File: config.mk
export PLATFORM = asap7
export DESIGN_NAME = morse_pattern_shifter
export DESIGN_NICKNAME = d
export VERILOG_FILES = /design/src/rtl/morse_pattern_shifter.sv
export SDC_FILE = /design/constraint.sdc
export NUM_CORES = 1
export LEC_CHECK = 0
export BUFFER_PORTS_ARGS = -buffer_cell BUFx2_ASAP7_75t_R
export CAP_MARGIN = 20
export CORE_MARGIN = 1.2
export CORE_UTILIZATION = 40
export CORNER = BC
export DETAILED_ROUTE_END_ITERATION = 7
export MAX_ROUTING_LAYER = M5
export PLACE_DENSITY = 0.68
export SYNTH_ARGS = -nofsm -noshare
export SYNTH_HDL_FRONTEND = slang
export SYNTH_SLANG_ARGS = --single-unit
File: constraint.sdc
# times in ps, capacitances in fF
create_clock -name ClockIn -period 335 [get_ports ClockIn]
set_input_delay 67 -clock ClockIn [delete_from_list [all_inputs] [get_ports ClockIn]]
set_output_delay 67 -clock ClockIn [all_outputs]
set_load 0.5 [all_outputs]
File: src/rtl/morse_pattern_shifter.sv
// Serialises a Morse pattern for letters S..Z onto one LED, one bit per rate-divider Tick.
// Optional MORSE_REPEAT_EN: a Start level held at the terminating Tick reloads the same letter.
module morse_pattern_shifter #(
    parameter int PAT_W = 14,
    parameter int LEN_W = 4
) (
    input  logic       ClockIn,
    input  logic       Clear_b,
    input  logic       Tick,
    input  logic       Start,
    input  logic [2:0] Letter,
    output logic       LedOut,
    output logic       Busy,
    output logic       Done
);

    typedef enum logic {IDLE, SEND} state_t;

    state_t             state;
    state_t             state_next;
    logic               start_prev;
    logic               start_req;
    logic               repeat_req;
    logic               finishing;
    logic [PAT_W-1:0]   sreg;
    logic [LEN_W-1:0]   remaining;

    // Patterns are stored left-justified so the MSB is always the next bit out
    function automatic logic [PAT_W-1:0] pattern_of(input logic [2:0] l);
        logic [13:0] p;
        case (l)
            3'd0:    p = 14'b10101000000000;
            3'd1:    p = 14'b11100000000000;
            3'd2:    p = 14'b10101110000000;
            3'd3:    p = 14'b10101011100000;
            3'd4:    p = 14'b10111011100000;
            3'd5:    p = 14'b11101010111000;
            3'd6:    p = 14'b11101011101110;
            default: p = 14'b11101110101000;
        endcase
        return PAT_W'(p) << (PAT_W - 14);
    endfunction

    function automatic logic [LEN_W-1:0] length_of(input logic [2:0] l);
        case (l)
            3'd0:    return LEN_W'(6);
            3'd1:    return LEN_W'(4);
            3'd2:    return LEN_W'(8);
            3'd3:    return LEN_W'(10);
            3'd4:    return LEN_W'(10);
            3'd5:    return LEN_W'(12);
            3'd6:    return LEN_W'(14);
            default: return LEN_W'(12);
        endcase
    endfunction

    assign start_req = Start & ~start_prev;
    assign finishing = (state == SEND) && Tick && (remaining == '0);

`ifdef MORSE_REPEAT_EN
    logic [2:0] letter_q;

    assign repeat_req = Start;

    always_ff @(posedge ClockIn or negedge Clear_b) begin
        if (!Clear_b)
            letter_q <= '0;
        else if (state == IDLE && start_req)
            letter_q <= Letter;
    end
`else
    assign repeat_req = 1'b0;
`endif

    always_ff @(posedge ClockIn or negedge Clear_b) begin
        if (!Clear_b)
            state <= IDLE;
        else
            state <= state_next;
    end

    always_comb begin
        state_next = state;
        case (state)
            IDLE:    if (start_req) state_next = SEND;
            SEND:    if (finishing && !repeat_req) state_next = IDLE;
            default: state_next = IDLE;
        endcase
    end

    always_comb begin
        Busy = (state == SEND);
    end

    // A Tick coinciding with an accepted Start is dropped because IDLE ignores Tick
    always_ff @(posedge ClockIn or negedge Clear_b) begin
        if (!Clear_b) begin
            start_prev <= 1'b0;
            sreg       <= '0;
            remaining  <= '0;
            LedOut     <= 1'b0;
            Done       <= 1'b0;
        end else begin
            start_prev <= Start;
            Done       <= 1'b0;
            case (state)
                IDLE: begin
                    LedOut <= 1'b0;
                    if (start_req) begin
                        sreg      <= pattern_of(Letter);
                        remaining <= length_of(Letter);
                    end
                end
                SEND: begin
                    if (Tick) begin
                        if (remaining != '0) begin
                            LedOut    <= sreg[PAT_W-1];
                            sreg      <= sreg << 1;
                            remaining <= remaining - 1'b1;
                        end else begin
                            LedOut <= 1'b0;
                            Done   <= 1'b1;
`ifdef MORSE_REPEAT_EN
                            if (repeat_req) begin
                                sreg      <= pattern_of(letter_q);
                                remaining <= length_of(letter_q);
                            end
`endif
                        end
                    end
                end
                default: LedOut <= 1'b0;
            endcase
        end
    end

endmodule

======== Yosys cells after proc, flatten, opt, wreduce, memory -nomap -nowiden ========
Index checks and enable logic that the tools add are counted.
cells by class
  equality and inequality tests ........... 9
  bitwise operators ....................... 3
  $add $sub $neg .......................... 1
  reductions and logical operators ........ 7
  mux-type cells .......................... 19
operators with widths
  kind                                                   number
  one-hot mux 13 bit (7 select lines)                    1
  two-way mux 14 bit                                     3
  one-hot mux 14 bit (2 select lines)                    1
  one-hot mux 4 bit (5 select lines)                     1
  two-way mux 4 bit                                      3
  == test 3 bit, second input constant                   3
  one-hot mux 4 bit (2 select lines)                     1
  two-way mux 1 bit                                      7
  == test 3 x 2 -> 1 bit, second input constant          2
  logical NOT 4 bit                                      1
  inequality test 2 bit, second input constant           2
  one-hot mux 1 bit (2 select lines)                     2
  nonzero test 4 bit                                     1
  subtractor 4 x 1 -> 4 bit, second input constant       1
  == test 3 x 1 -> 1 bit, second input constant          1
  logical NOT 3 bit                                      1
  AND reduction 3 bit                                    1
  logical AND 1 bit                                      2
  inequality test 2 x 1 -> 1 bit, second input constant  1
  inverter 1 bit                                         2
  OR reduction 2 bit                                     1
  bitwise AND 1 bit                                      1
storage, ports and cells
  logic and storage cells ................. 45
  bits in registers ....................... 22
  output and inout bits ................... 3

======== Logic depth before layout (Yosys ltp) ========
Gate-level depths: netlist of the first run.
  depth in word-level cells ............... 5
  mapped depth ............................ 7
  mapped depth without buffers ............ 4

======== Worst setup path before layout of the first run ========
OpenSTA, ideal clock, no wires.
  kind .................................... input-to-reg
  start point ............................. input Start
  end point ............................... register sreg[4]
  cell stages on the path ................. 6
  data arrival time ....................... 158.7 ps
  path slack .............................. 161.7 ps
  cell sequence ........................... AND3x1 AO21x2 BUFx6f BUFx6f AO21x1 OA21x2
between the ends
  longest elaborated chain between the ends .. 3
ends and longest elaborated chain
  element                          line  text
  start: declaration               10    input logic Start,
  bitwise AND 1 bit                57    assign start_req = Start & ~start_prev;
  inequality test 2 bit (no line)  -
  AND reduction 3 bit (no line)    -
  end signal: assignment           110   sreg <= pattern_of(Letter);
  end signal: assignment           118   sreg <= sreg << 1;
  end: declaration                 25    logic [PAT_W-1:0] sreg;
No other way between the ends.
A chain may end at the register's enable or synchronous reset.

======== Worst setup path after layout of the first run ========
  start point ............................. register remaining[0]
  end point ............................... register sreg[12]
between the ends
  longest elaborated chain between the ends .. 3
ends and longest elaborated chain
  element                                   line  text
  start: declaration                        26    logic [LEN_W-1:0] remaining;
  start signal: assignment                  111   remaining <= length_of(Letter);
  start signal: assignment                  119   remaining <= remaining - 1'b1;
  nonzero test 4 bit                        116   if (remaining != '0) begin
  inequality test 2 x 1 -> 1 bit (no line)  -
  AND reduction 3 bit (no line)             -
No other way between the ends.

==> metrics.cfg, run 1 <==
[status]
run_status = completed

[synthesis]
synth_seq_cells = 21
syn_area_um2 = 18.27
syn_inst = 133
synth.avg_cell_area_um2 = 0.1374
yosys_warnings = 1
synth_cell_types = 27
ys_seq_area_frac = 0.4358

[placement]
hpwlAfterDp_um = 230.9
io_buffers = 9
gp_congestion = 0.5732

[drt]
drt_iter0_drc = 49
drc_errors = 0
ant_nets = 0
vias = 1190
drt_wl_total_um = 306
wl_per_cell_um = 1.500
routed_via_density = 5.833
dr.pass1.iters = 3

[clocking]
post-cts-setup-buffer-count = 0
cts_resized = 0
postCtsHoldBufs = 0
path_clk_slew_ps = 26
numCtsBuffers = 3
htree_levels = 1
clk_path_buf_depth = 2
cts_tree = built
clock_sinks = 21
insertion_delay_ps = 35
cts_root_buffer = BUFx2

[setup_path]
arrival_ps = 253
cp.required_ps = 357
path_class = register to register
startpoint_type = register
worstPathMaxFanout = 11
worst_setup_path_end_kind = register

[die]
fp.dieH_um = 9.158
die_w_um = 9.158
io_pins = 10
core_area_um2 = 43.39
die_area_um2 = 83.87
initial_core_util = 0.4210
rows = 24

[timing]
slew_violations = 0
worst_pin_slew_ps = 74.09
fmax_mhz = 4337
rsz0062_at_grt = no
setup_tns_ps = 0
hold_viol = 0
min_period_ps = 230.6
clock_skew_ps = 3.008
slew_headroom = 0.7685
hold_ws_ps = 29.00
period_share = 0.6882
setup_viol = 0

[hold_path]
hold_path_class = input port to register

[power_and_ir_drop]
max-vdd-ir-drop_mv = 3.938
power_density_nw_per_um2 = 24090
total_leakage_power_nw = 9.190

[global_route]
grt-busiest-layer = M2
grt-ovfl-total = 0
grt_pass1_wl_um = 516
grtUsagem4 = 0.01760
grt_util_m3 = 0.09446
grt_pass1_vias = 1112
grt_max_degree = 22
grtUsagem2 = 0.1019
grt.total_usage = 0.06148

[flow_run]
drv_cap = 0

[layout]
antenna_cells = 0
fin_nets = 164
final_cell_mix = DFFASRHQNx1 (21), TIEHIx1 (21), INVx1 (17)
syn2layout_area_growth_pct = 11.89
drive_gt1_frac = 0.2500

-- stage by stage --
step | cells | power (mW) | setup slack [ps] | instance area, um^2 | utilization
4_1_cts | 204 | 0.4950 | 106.6 | 20.44 | 0.4711
2_1_floorplan | 153 | 0.4431 | 161.7 | 19.14 | -
3_5_place_dp | 200 | 0.4516 | 111.3 | 20.15 | 0.4644
5_1_grt | 204 | 0.5127 | 95.31 | 20.44 | 0.4711
3_3_place_gp | 200 | 0.4486 | 116.4 | 20.15 | 0.4644
6_report | 204 | 0.4924 | 104.4 | 20.44 | 0.4711
-- layout make-up --
cell class                 count  area [um^2]
clock buffer                   4       0.2916
fill                         225        22.95
inverter                      18       0.8019
multi-input combinational     82        8.325
sequential                    21        7.961
tap                           48        1.400
tie                           21       0.9185
timing repair buffer          10       0.7436
-- kinds of logic after synthesis --
kind of cell / count (synthesis) / synth area share
AO/OA/AOI/OAI: 42 / 0.2458
XOR/XNOR: 1 / 0.008779
buffers and inverters: 29 / 0.1061
flip-flops: 21 / 0.4358
other: 1 / 0.002394
AND/OR/NAND/NOR: 39 / 0.2011
-- power breakdown --
group	total, mW	leakage [nW]	internal (mW)	switching (mW)
registers	0.195	2.50	0.160	0.0354
logic	0.252	6.52	0.120	0.132
clock network	0.0449	0.174	0.0160	0.0288
total	0.492	9.19	0.296	0.196
-- metal layers --
layer | wire length (um) | vias to the layer above | part of all wire
M1 | - | 473 | -
M2 | 123 | 671 | 0.40
M3 | 158 | 40 | 0.52
M4 | 17 | 6 | 0.056
M5 | 6 | 0 | 0.020
M6 | 0 | 0 | 0
M7 | 0 | - | 0
-- Yosys cell counts, drive strengths merged --
master	instances	area [um^2]
BUF	11	1.137
OR2	3	0.2624
AO22	1	0.1312
AND3	5	0.4374
NOR3	1	0.1604
OAI21	5	0.5832
AOI22	2	0.2916
TIEHI	1	0.04374
OR4	5	0.5103
XOR2	1	0.1604
OA21	10	1.021
AND2	5	0.4374
OR3	4	0.3499
AO21	12	1.064
NAND2	10	0.9331
DFFASRHQN	21	7.961
INV	18	0.8019
AND4	4	0.4082
OA211	3	0.3499
AO32	2	0.2333
NOR2	2	0.1750
AOI21	7	0.8165
-- sequential cells by signal, indices dropped and copies added (netlist names) --
register and count:
LedOut 1, Done 1, Busy 1, remaining 4, sreg 13, start_prev 1
-- final timing paths --
path	start	endpoint	depth (start not counted)	slack [ps]
setup reg to reg	remaining[0]	sreg[12]	4	104
hold reg to reg	sreg[2]	sreg[2]	1	40
min in group asynchronous	Clear_b	start_prev	1	37
hold / removal	Start	start_prev	1	29
max in group asynchronous	Clear_b	sreg[6]	1	281
setup / recovery	remaining[0]	sreg[12]	4	104
-- critical path, cell delays in order (launching register included) --
cell and delay [ps]:
DFFASRHQNx1 56, AND4x1 56, NAND2x1 40, NAND2x2 37, OA21x2 24
Power figures use the tool's default switching activity.
==> run 2: changes to the inputs <==
--- a/config.mk
+++ b/config.mk
@@ -12,7 +12,7 @@
 export CORNER = BC
 export DETAILED_ROUTE_END_ITERATION = 7
 export MAX_ROUTING_LAYER = M5
-export PLACE_DENSITY = 0.68
+export PLACE_DENSITY = 0.7
 export SYNTH_ARGS = -nofsm -noshare
 export SYNTH_HDL_FRONTEND = slang
 export SYNTH_SLANG_ARGS = --single-unit
==> constraint.sdc (replaced) <==
# times in ps, capacitances in fF
create_clock -name ClockIn -period 187 [get_ports ClockIn]
set_input_delay 37.4 -clock ClockIn [delete_from_list [all_inputs] [get_ports ClockIn]]
set_output_delay 37.4 -clock ClockIn [all_outputs]
set_load 0.5 [all_outputs]
==> metrics.cfg, run 2 (synthesis results as in run 1) <==
[layout]
reg_top3 = sreg: 13 flops, remaining: 4 flops
design_area_um2 = 21.86  ; +6.9%
drive_gt1_frac = 0.3198  ; +0.06977
antenna_cells = 0  ; unchanged
fin_nets = 180  ; +9.8%
final_cell_mix = DFFASRHQNx1 (21), TIEHIx1 (21), INVx1 (17)
syn2layout_area_growth_pct = 19.63
top_register = sreg
largest_reg_flops = 13  ; unchanged

[power_and_ir_drop]
swShare = 0.3831  ; -0.01579
power_mw = 0.9575  ; +94%
p_int_mw = 0.5907  ; +100%
switchingPower_mw = 0.3669  ; +87%
comb_power_share = 0.562  ; +0.050
p_seq_frac = 0.356  ; -0.041
total_leakage_power_nw = 10.36  ; +13%
clkPwrFrac = 0.082  ; -0.009
power_density_nw_per_um2 = 43810  ; +82%
max-vdd-ir-drop_mv = 6.101  ; +55%

[timing]
setup_viol = 0  ; unchanged
hold_ws_ps = 7.918  ; -21.09 ps
slew_headroom = 0.7840  ; +0.01551
hold_viol = 0  ; unchanged
worst_pin_slew_ps = 69.12  ; -4.964 ps
period_share = 0.9656  ; +0.2774
rsz0062_at_grt = yes
clock_skew_ps = 2.395  ; -0.6132 ps
fmax_mhz = 5538  ; +28%
min_period_ps = 180.6  ; -49.99 ps
setup_slack_ps = 6.433  ; -98.01 ps
slew_violations = 0  ; unchanged

[global_route]
grtUsagem2 = 0.1192  ; +0.01733
grt_pass1_wl_um = 546  ; +5.8%
grtUsagem4 = 0.01142  ; -0.006185
grt_pass1_vias = 1177  ; +5.8%
grt-busiest-layer = M2
grt_max_degree = 22  ; unchanged
grt_util_m3 = 0.09117  ; -0.003282
grt-ovfl-total = 0  ; unchanged
grt.total_usage = 0.06272  ; +0.001240

[placement]
gp_congestion = 0.5258  ; -8.3%
hpwlAfterDp_um = 236.2  ; +2.3%
dpl_cell_area_um2 = 21.11  ; +4.8%
io_buffers = 9  ; unchanged
pre_cts_ws_ps = 17.91  ; -93.41 ps

[die]
rows = 24  ; unchanged
fp.dieH_um = 9.158  ; unchanged
initial_core_util = 0.4210  ; unchanged
die_w_um = 9.158  ; unchanged
die_area_um2 = 83.87  ; unchanged
core_area_um2 = 43.39  ; unchanged
io_pins = 10  ; unchanged

[status]
run_status = completed

[clocking]
numCtsBuffers = 3  ; unchanged
clk_path_buf_depth = 2  ; unchanged
clock_sinks = 21  ; unchanged
cts_root_buffer = BUFx2
path_clk_slew_ps = 26  ; about the same
cts_tree = built
insertion_delay_ps = 34  ; about the same
htree_levels = 1  ; unchanged

[drt]
routed_via_density = 5.714  ; -2.1%
m4_length_um = 17  ; unchanged
ant_nets = 0  ; unchanged
drt_wl_total_um = 319  ; +4.2%
drt_iter0_drc = 24  ; -51%
drc_errors = 0  ; unchanged
wl_per_cell_um = 1.450  ; -3.3%
dr.pass1.iters = 3  ; unchanged
wl_m3_um = 156  ; -1.3%
routedLengthm2_um = 143  ; +16%
vias = 1257  ; +5.6%

[setup_path]
arrival_ps = 203  ; -50 ps
worstPathMaxFanout = 12  ; +1
worst_setup_path_end_kind = register
cp.required_ps = 209  ; -148 ps
path_class = register to register
startpoint_type = register

[hold_path]
hold_path_class = input port to asynchronous set/reset pin

[flow_run]
drv_cap = 0  ; unchanged

## run 2: area by class of cell
cell class / instances / area [um^2]
fill: 243 / 21.53
tie: 21 / 0.9185
tap: 48 / 1.400
multi-input combinational: 82 / 8.325
sequential: 21 / 7.961
timing repair buffer: 26 / 2.158
clock buffer: 4 / 0.2916
inverter: 18 / 0.8019
## run 2: routing by layer
layer  vias to the layer above  part of all wire
M2                         708              0.45
M1                         505                 -
M7                           -                 0
M4                           2             0.053
M5                           0            0.0063
M3                          42              0.49
M6                           0                 0
## run 2: what timing repair did
item | in CTS | in global routing
hold buffers | 1 | 0
setup endpoints to repair | 1 | 7
setup buffers | 1 | 3
pin swaps | 0 | 0
hold endpoints to repair | 1 | 0
resized for setup | 0 | 1
## run 2: worst max-delay path: stages (launching register included)
cell         delay (ps)
DFFASRHQNx1          50
BUFx3                18
AND3x1               20
AO21x2               27
NAND2x2              18
BUFx3                23
AOI21x1              10
## run 2: final timing paths
path | slack, ps | cells after the start | end | from
setup reg to reg | 6 | 6 | sreg[3] | Busy
setup / recovery | 6 | 6 | sreg[3] | Busy
min in group ClockIn | 13 | 2 | start_prev | Start
hold / removal | 8 | 1 | LedOut | Clear_b
max in group asynchronous | 162 | 1 | sreg[5] | Clear_b
hold reg to reg | 39 | 1 | sreg[2] | sreg[2]
## run 2: metrics by stage
step                setup TNS (ps)  utilization  std cells
floorplan                        0            -        153
global placement                 0       0.4866        211
detailed placement               0       0.4866        211
CTS                              0       0.4970        217
global route               -0.1688       0.5037        220
finish                           0       0.5037        220
## run 2: power groups by stage
stage	logic, mW	clock network [mW]	registers, mW
6_report	0.538	0.0785	0.341
5_1_grt	0.566	0.0857	0.346
4_1_cts	0.527	0.0807	0.341
3_5_place_dp	0.516	0	0.349
3_3_place_gp	0.510	0	0.347
2_1_floorplan	0.445	0	0.348
==> run 3: changes to the inputs <==
--- a/config.mk
+++ b/config.mk
@@ -11,6 +11,7 @@
 export CORE_UTILIZATION = 40
 export CORNER = BC
 export DETAILED_ROUTE_END_ITERATION = 7
+export GPL_TIMING_DRIVEN = 0
 export MAX_ROUTING_LAYER = M5
 export PLACE_DENSITY = 0.7
 export SYNTH_ARGS = -nofsm -noshare
==> metrics.cfg, run 3 (synthesis results as in run 1) <==
[power_and_ir_drop]
switchingPower_mw = 0.3745  ; +2.1%
swShare = 0.3732  ; -0.009892
power_density_nw_per_um2 = 45400  ; +3.6%
comb_power_share = 0.539  ; -0.023
max-vdd-ir-drop_mv = 7.730  ; +27%
total_leakage_power_nw = 10.80  ; +4.2%
p_seq_frac = 0.350  ; -0.006
power_mw = 1.003  ; +4.8%
p_int_mw = 0.6289  ; +6.5%
clkPwrFrac = 0.111  ; +0.029

[die]
die_w_um = 9.158  ; unchanged
fp.dieH_um = 9.158  ; unchanged
initial_core_util = 0.4210  ; unchanged
rows = 24  ; unchanged
core_area_um2 = 43.39  ; unchanged
die_area_um2 = 83.87  ; unchanged
io_pins = 10  ; unchanged

[timing]
rsz0062_at_grt = no
fmax_mhz = 5579  ; +0.73%
setup_tns_ps = 0  ; unchanged
min_period_ps = 179.3  ; -1.315 ps
period_share = 0.9586  ; -0.007032
setup_viol = 0  ; unchanged
clock_skew_ps = 2.927  ; +0.5321 ps
hold_viol = 0  ; unchanged
slew_violations = 0  ; unchanged
setup_slack_ps = 7.749  ; +1.315 ps
slew_headroom = 0.7812  ; -0.002761
worst_pin_slew_ps = 70.01  ; +0.8833 ps

[global_route]
grt_pass1_wl_um = 575  ; +5.3%
grt_pass1_vias = 1210  ; +2.8%
grt_max_degree = 22  ; unchanged
grt.total_usage = 0.06654  ; +0.003820
grt-ovfl-total = 0  ; unchanged

[setup_path]
r2r_end = sreg[3]
cp_slowest_cell = DFFASRHQNx1
path_class = register to output port
max_stage_delay_ps = 47  ; -3 ps
startpoint_type = register
r2r_slack_ps = 10  ; +3 ps
cp.required_ps = 150  ; -60 ps
cp-endpoint = Busy
arrival_ps = 142  ; -61 ps
rr_worst_depth = 5  ; -1
path_common_cell = BUFx6f
r2r-start = remaining[0]
startpoint = Busy
path_cells = BUFx6f > INVx3 > BUFx6f > BUFx2
worstPathMaxFanout = 8  ; -4
worst_setup_path_end_kind = output port

[layout]
syn2layout_area_growth_pct = 20.99
antenna_cells = 0  ; unchanged
final_cells = 218  ; -0.91%
drive_gt1_frac = 0.3118  ; -0.008003
final_util = 0.5094  ; +0.005713
top_register = sreg
reg_top3 = sreg: 13 flops, remaining: 4 flops
final_cell_mix = DFFASRHQNx1 (21), TIEHIx1 (21), INVx1 (17)
fin_nets = 178  ; -1.1%
largest_reg_flops = 13  ; unchanged

[drt]
drt_iter0_drc = 22  ; -8.3%
drt_wl_total_um = 333  ; +4.4%
vias = 1269  ; +0.95%
ant_nets = 0  ; unchanged
routed_via_density = 5.821  ; +1.9%
drc_errors = 0  ; unchanged
dr.pass1.iters = 2  ; -1
wl_per_cell_um = 1.528  ; +5.3%

[clocking]
insertion_delay_ps = 35  ; +2 ps
htree_levels = 1  ; unchanged
clk_path_buf_depth = 2  ; unchanged
cts_tree = built
clock_sinks = 21  ; unchanged
numCtsBuffers = 3  ; unchanged
cts_root_buffer = BUFx2
path_clk_slew_ps = 27  ; about the same

[placement]
pre_cts_ws_ps = 14.11  ; -3.801 ps
gp_congestion = 0.5384  ; +2.4%
placed_cells = 207  ; -1.9%
hpwlAfterDp_um = 240.6  ; +1.9%
io_buffers = 6  ; -3

[hold_path]
hold_path_class = input port to asynchronous set/reset pin

[status]
run_status = completed

[flow_run]
drv_cap = 0  ; unchanged

-- run 3: cell count changes in the layout (fill, tap and decap cells not counted), sizes merged --
cell | before | now
BUF | 30 | 28
-- run 3: worst max-delay path, delay by kind of cell, from the launching register on --
kind / cells / cell delay (ps)
buf+inv: 4 / 57
flops: 1 / 47
-- run 3: how the worst min path moves through the flow --
stage	startpoint	to	slack (ps)	cells past startpoint
after floorplan	Clear_b	Busy	20	0
after global placement	sreg[2]	sreg[2]	39	1
after global routing	Clear_b	LedOut	6	1
final	Clear_b	LedOut	8	1
after detailed placement	sreg[10]	sreg[10]	40	1
after CTS	Clear_b	LedOut	7	1
-- run 3: stage by stage --
step | hold slack, ps | area (um^2)
CTS | 6.613 | 21.58
floorplan | 20.50 | 19.14
global route | 5.741 | 22.10
detailed placement | 39.63 | 20.98
finish | 8.445 | 22.10
global placement | 38.58 | 20.98
-- run 3: power groups by stage --
stage	sequential, mW	combinational, mW	clock, mW
finish	0.351	0.541	0.111
global route	0.357	0.570	0.119
CTS	0.352	0.508	0.115
detailed placement	0.358	0.499	0
global placement	0.355	0.494	0
floorplan	0.348	0.445	0
-- run 3: metal layers --
layer	wire length, um	GRT usage	vias to the layer above
M7	0	-	-
M6	0	-	0
M2	146	0.1240	711
M1	-	-	501
M4	19	0.01142	5
M3	162	0.09774	52
M5	5	0.01484	0
-- run 3: cell type report --
type / count / area [um^2]
fill: 236 / 21.29
multi-input combinational: 82 / 8.325
sequential: 21 / 7.961
tap: 48 / 1.400
buffer: 11 / 1.196
timing repair buffer: 13 / 1.035
tie: 21 / 0.9185
inverter: 18 / 0.8165
clock buffer: 4 / 0.4520
-- run 3: timing repair --
item / in CTS / in global routing
gates resized for setup: 3 / 0
endpoints found under the setup margin: 1 / 1
setup buffers: 0 / 6
pin swaps: 0 / 0
cloned: 0 / 0
endpoints found under the hold margin: 1 / 0
hold buffers: 1 / 0
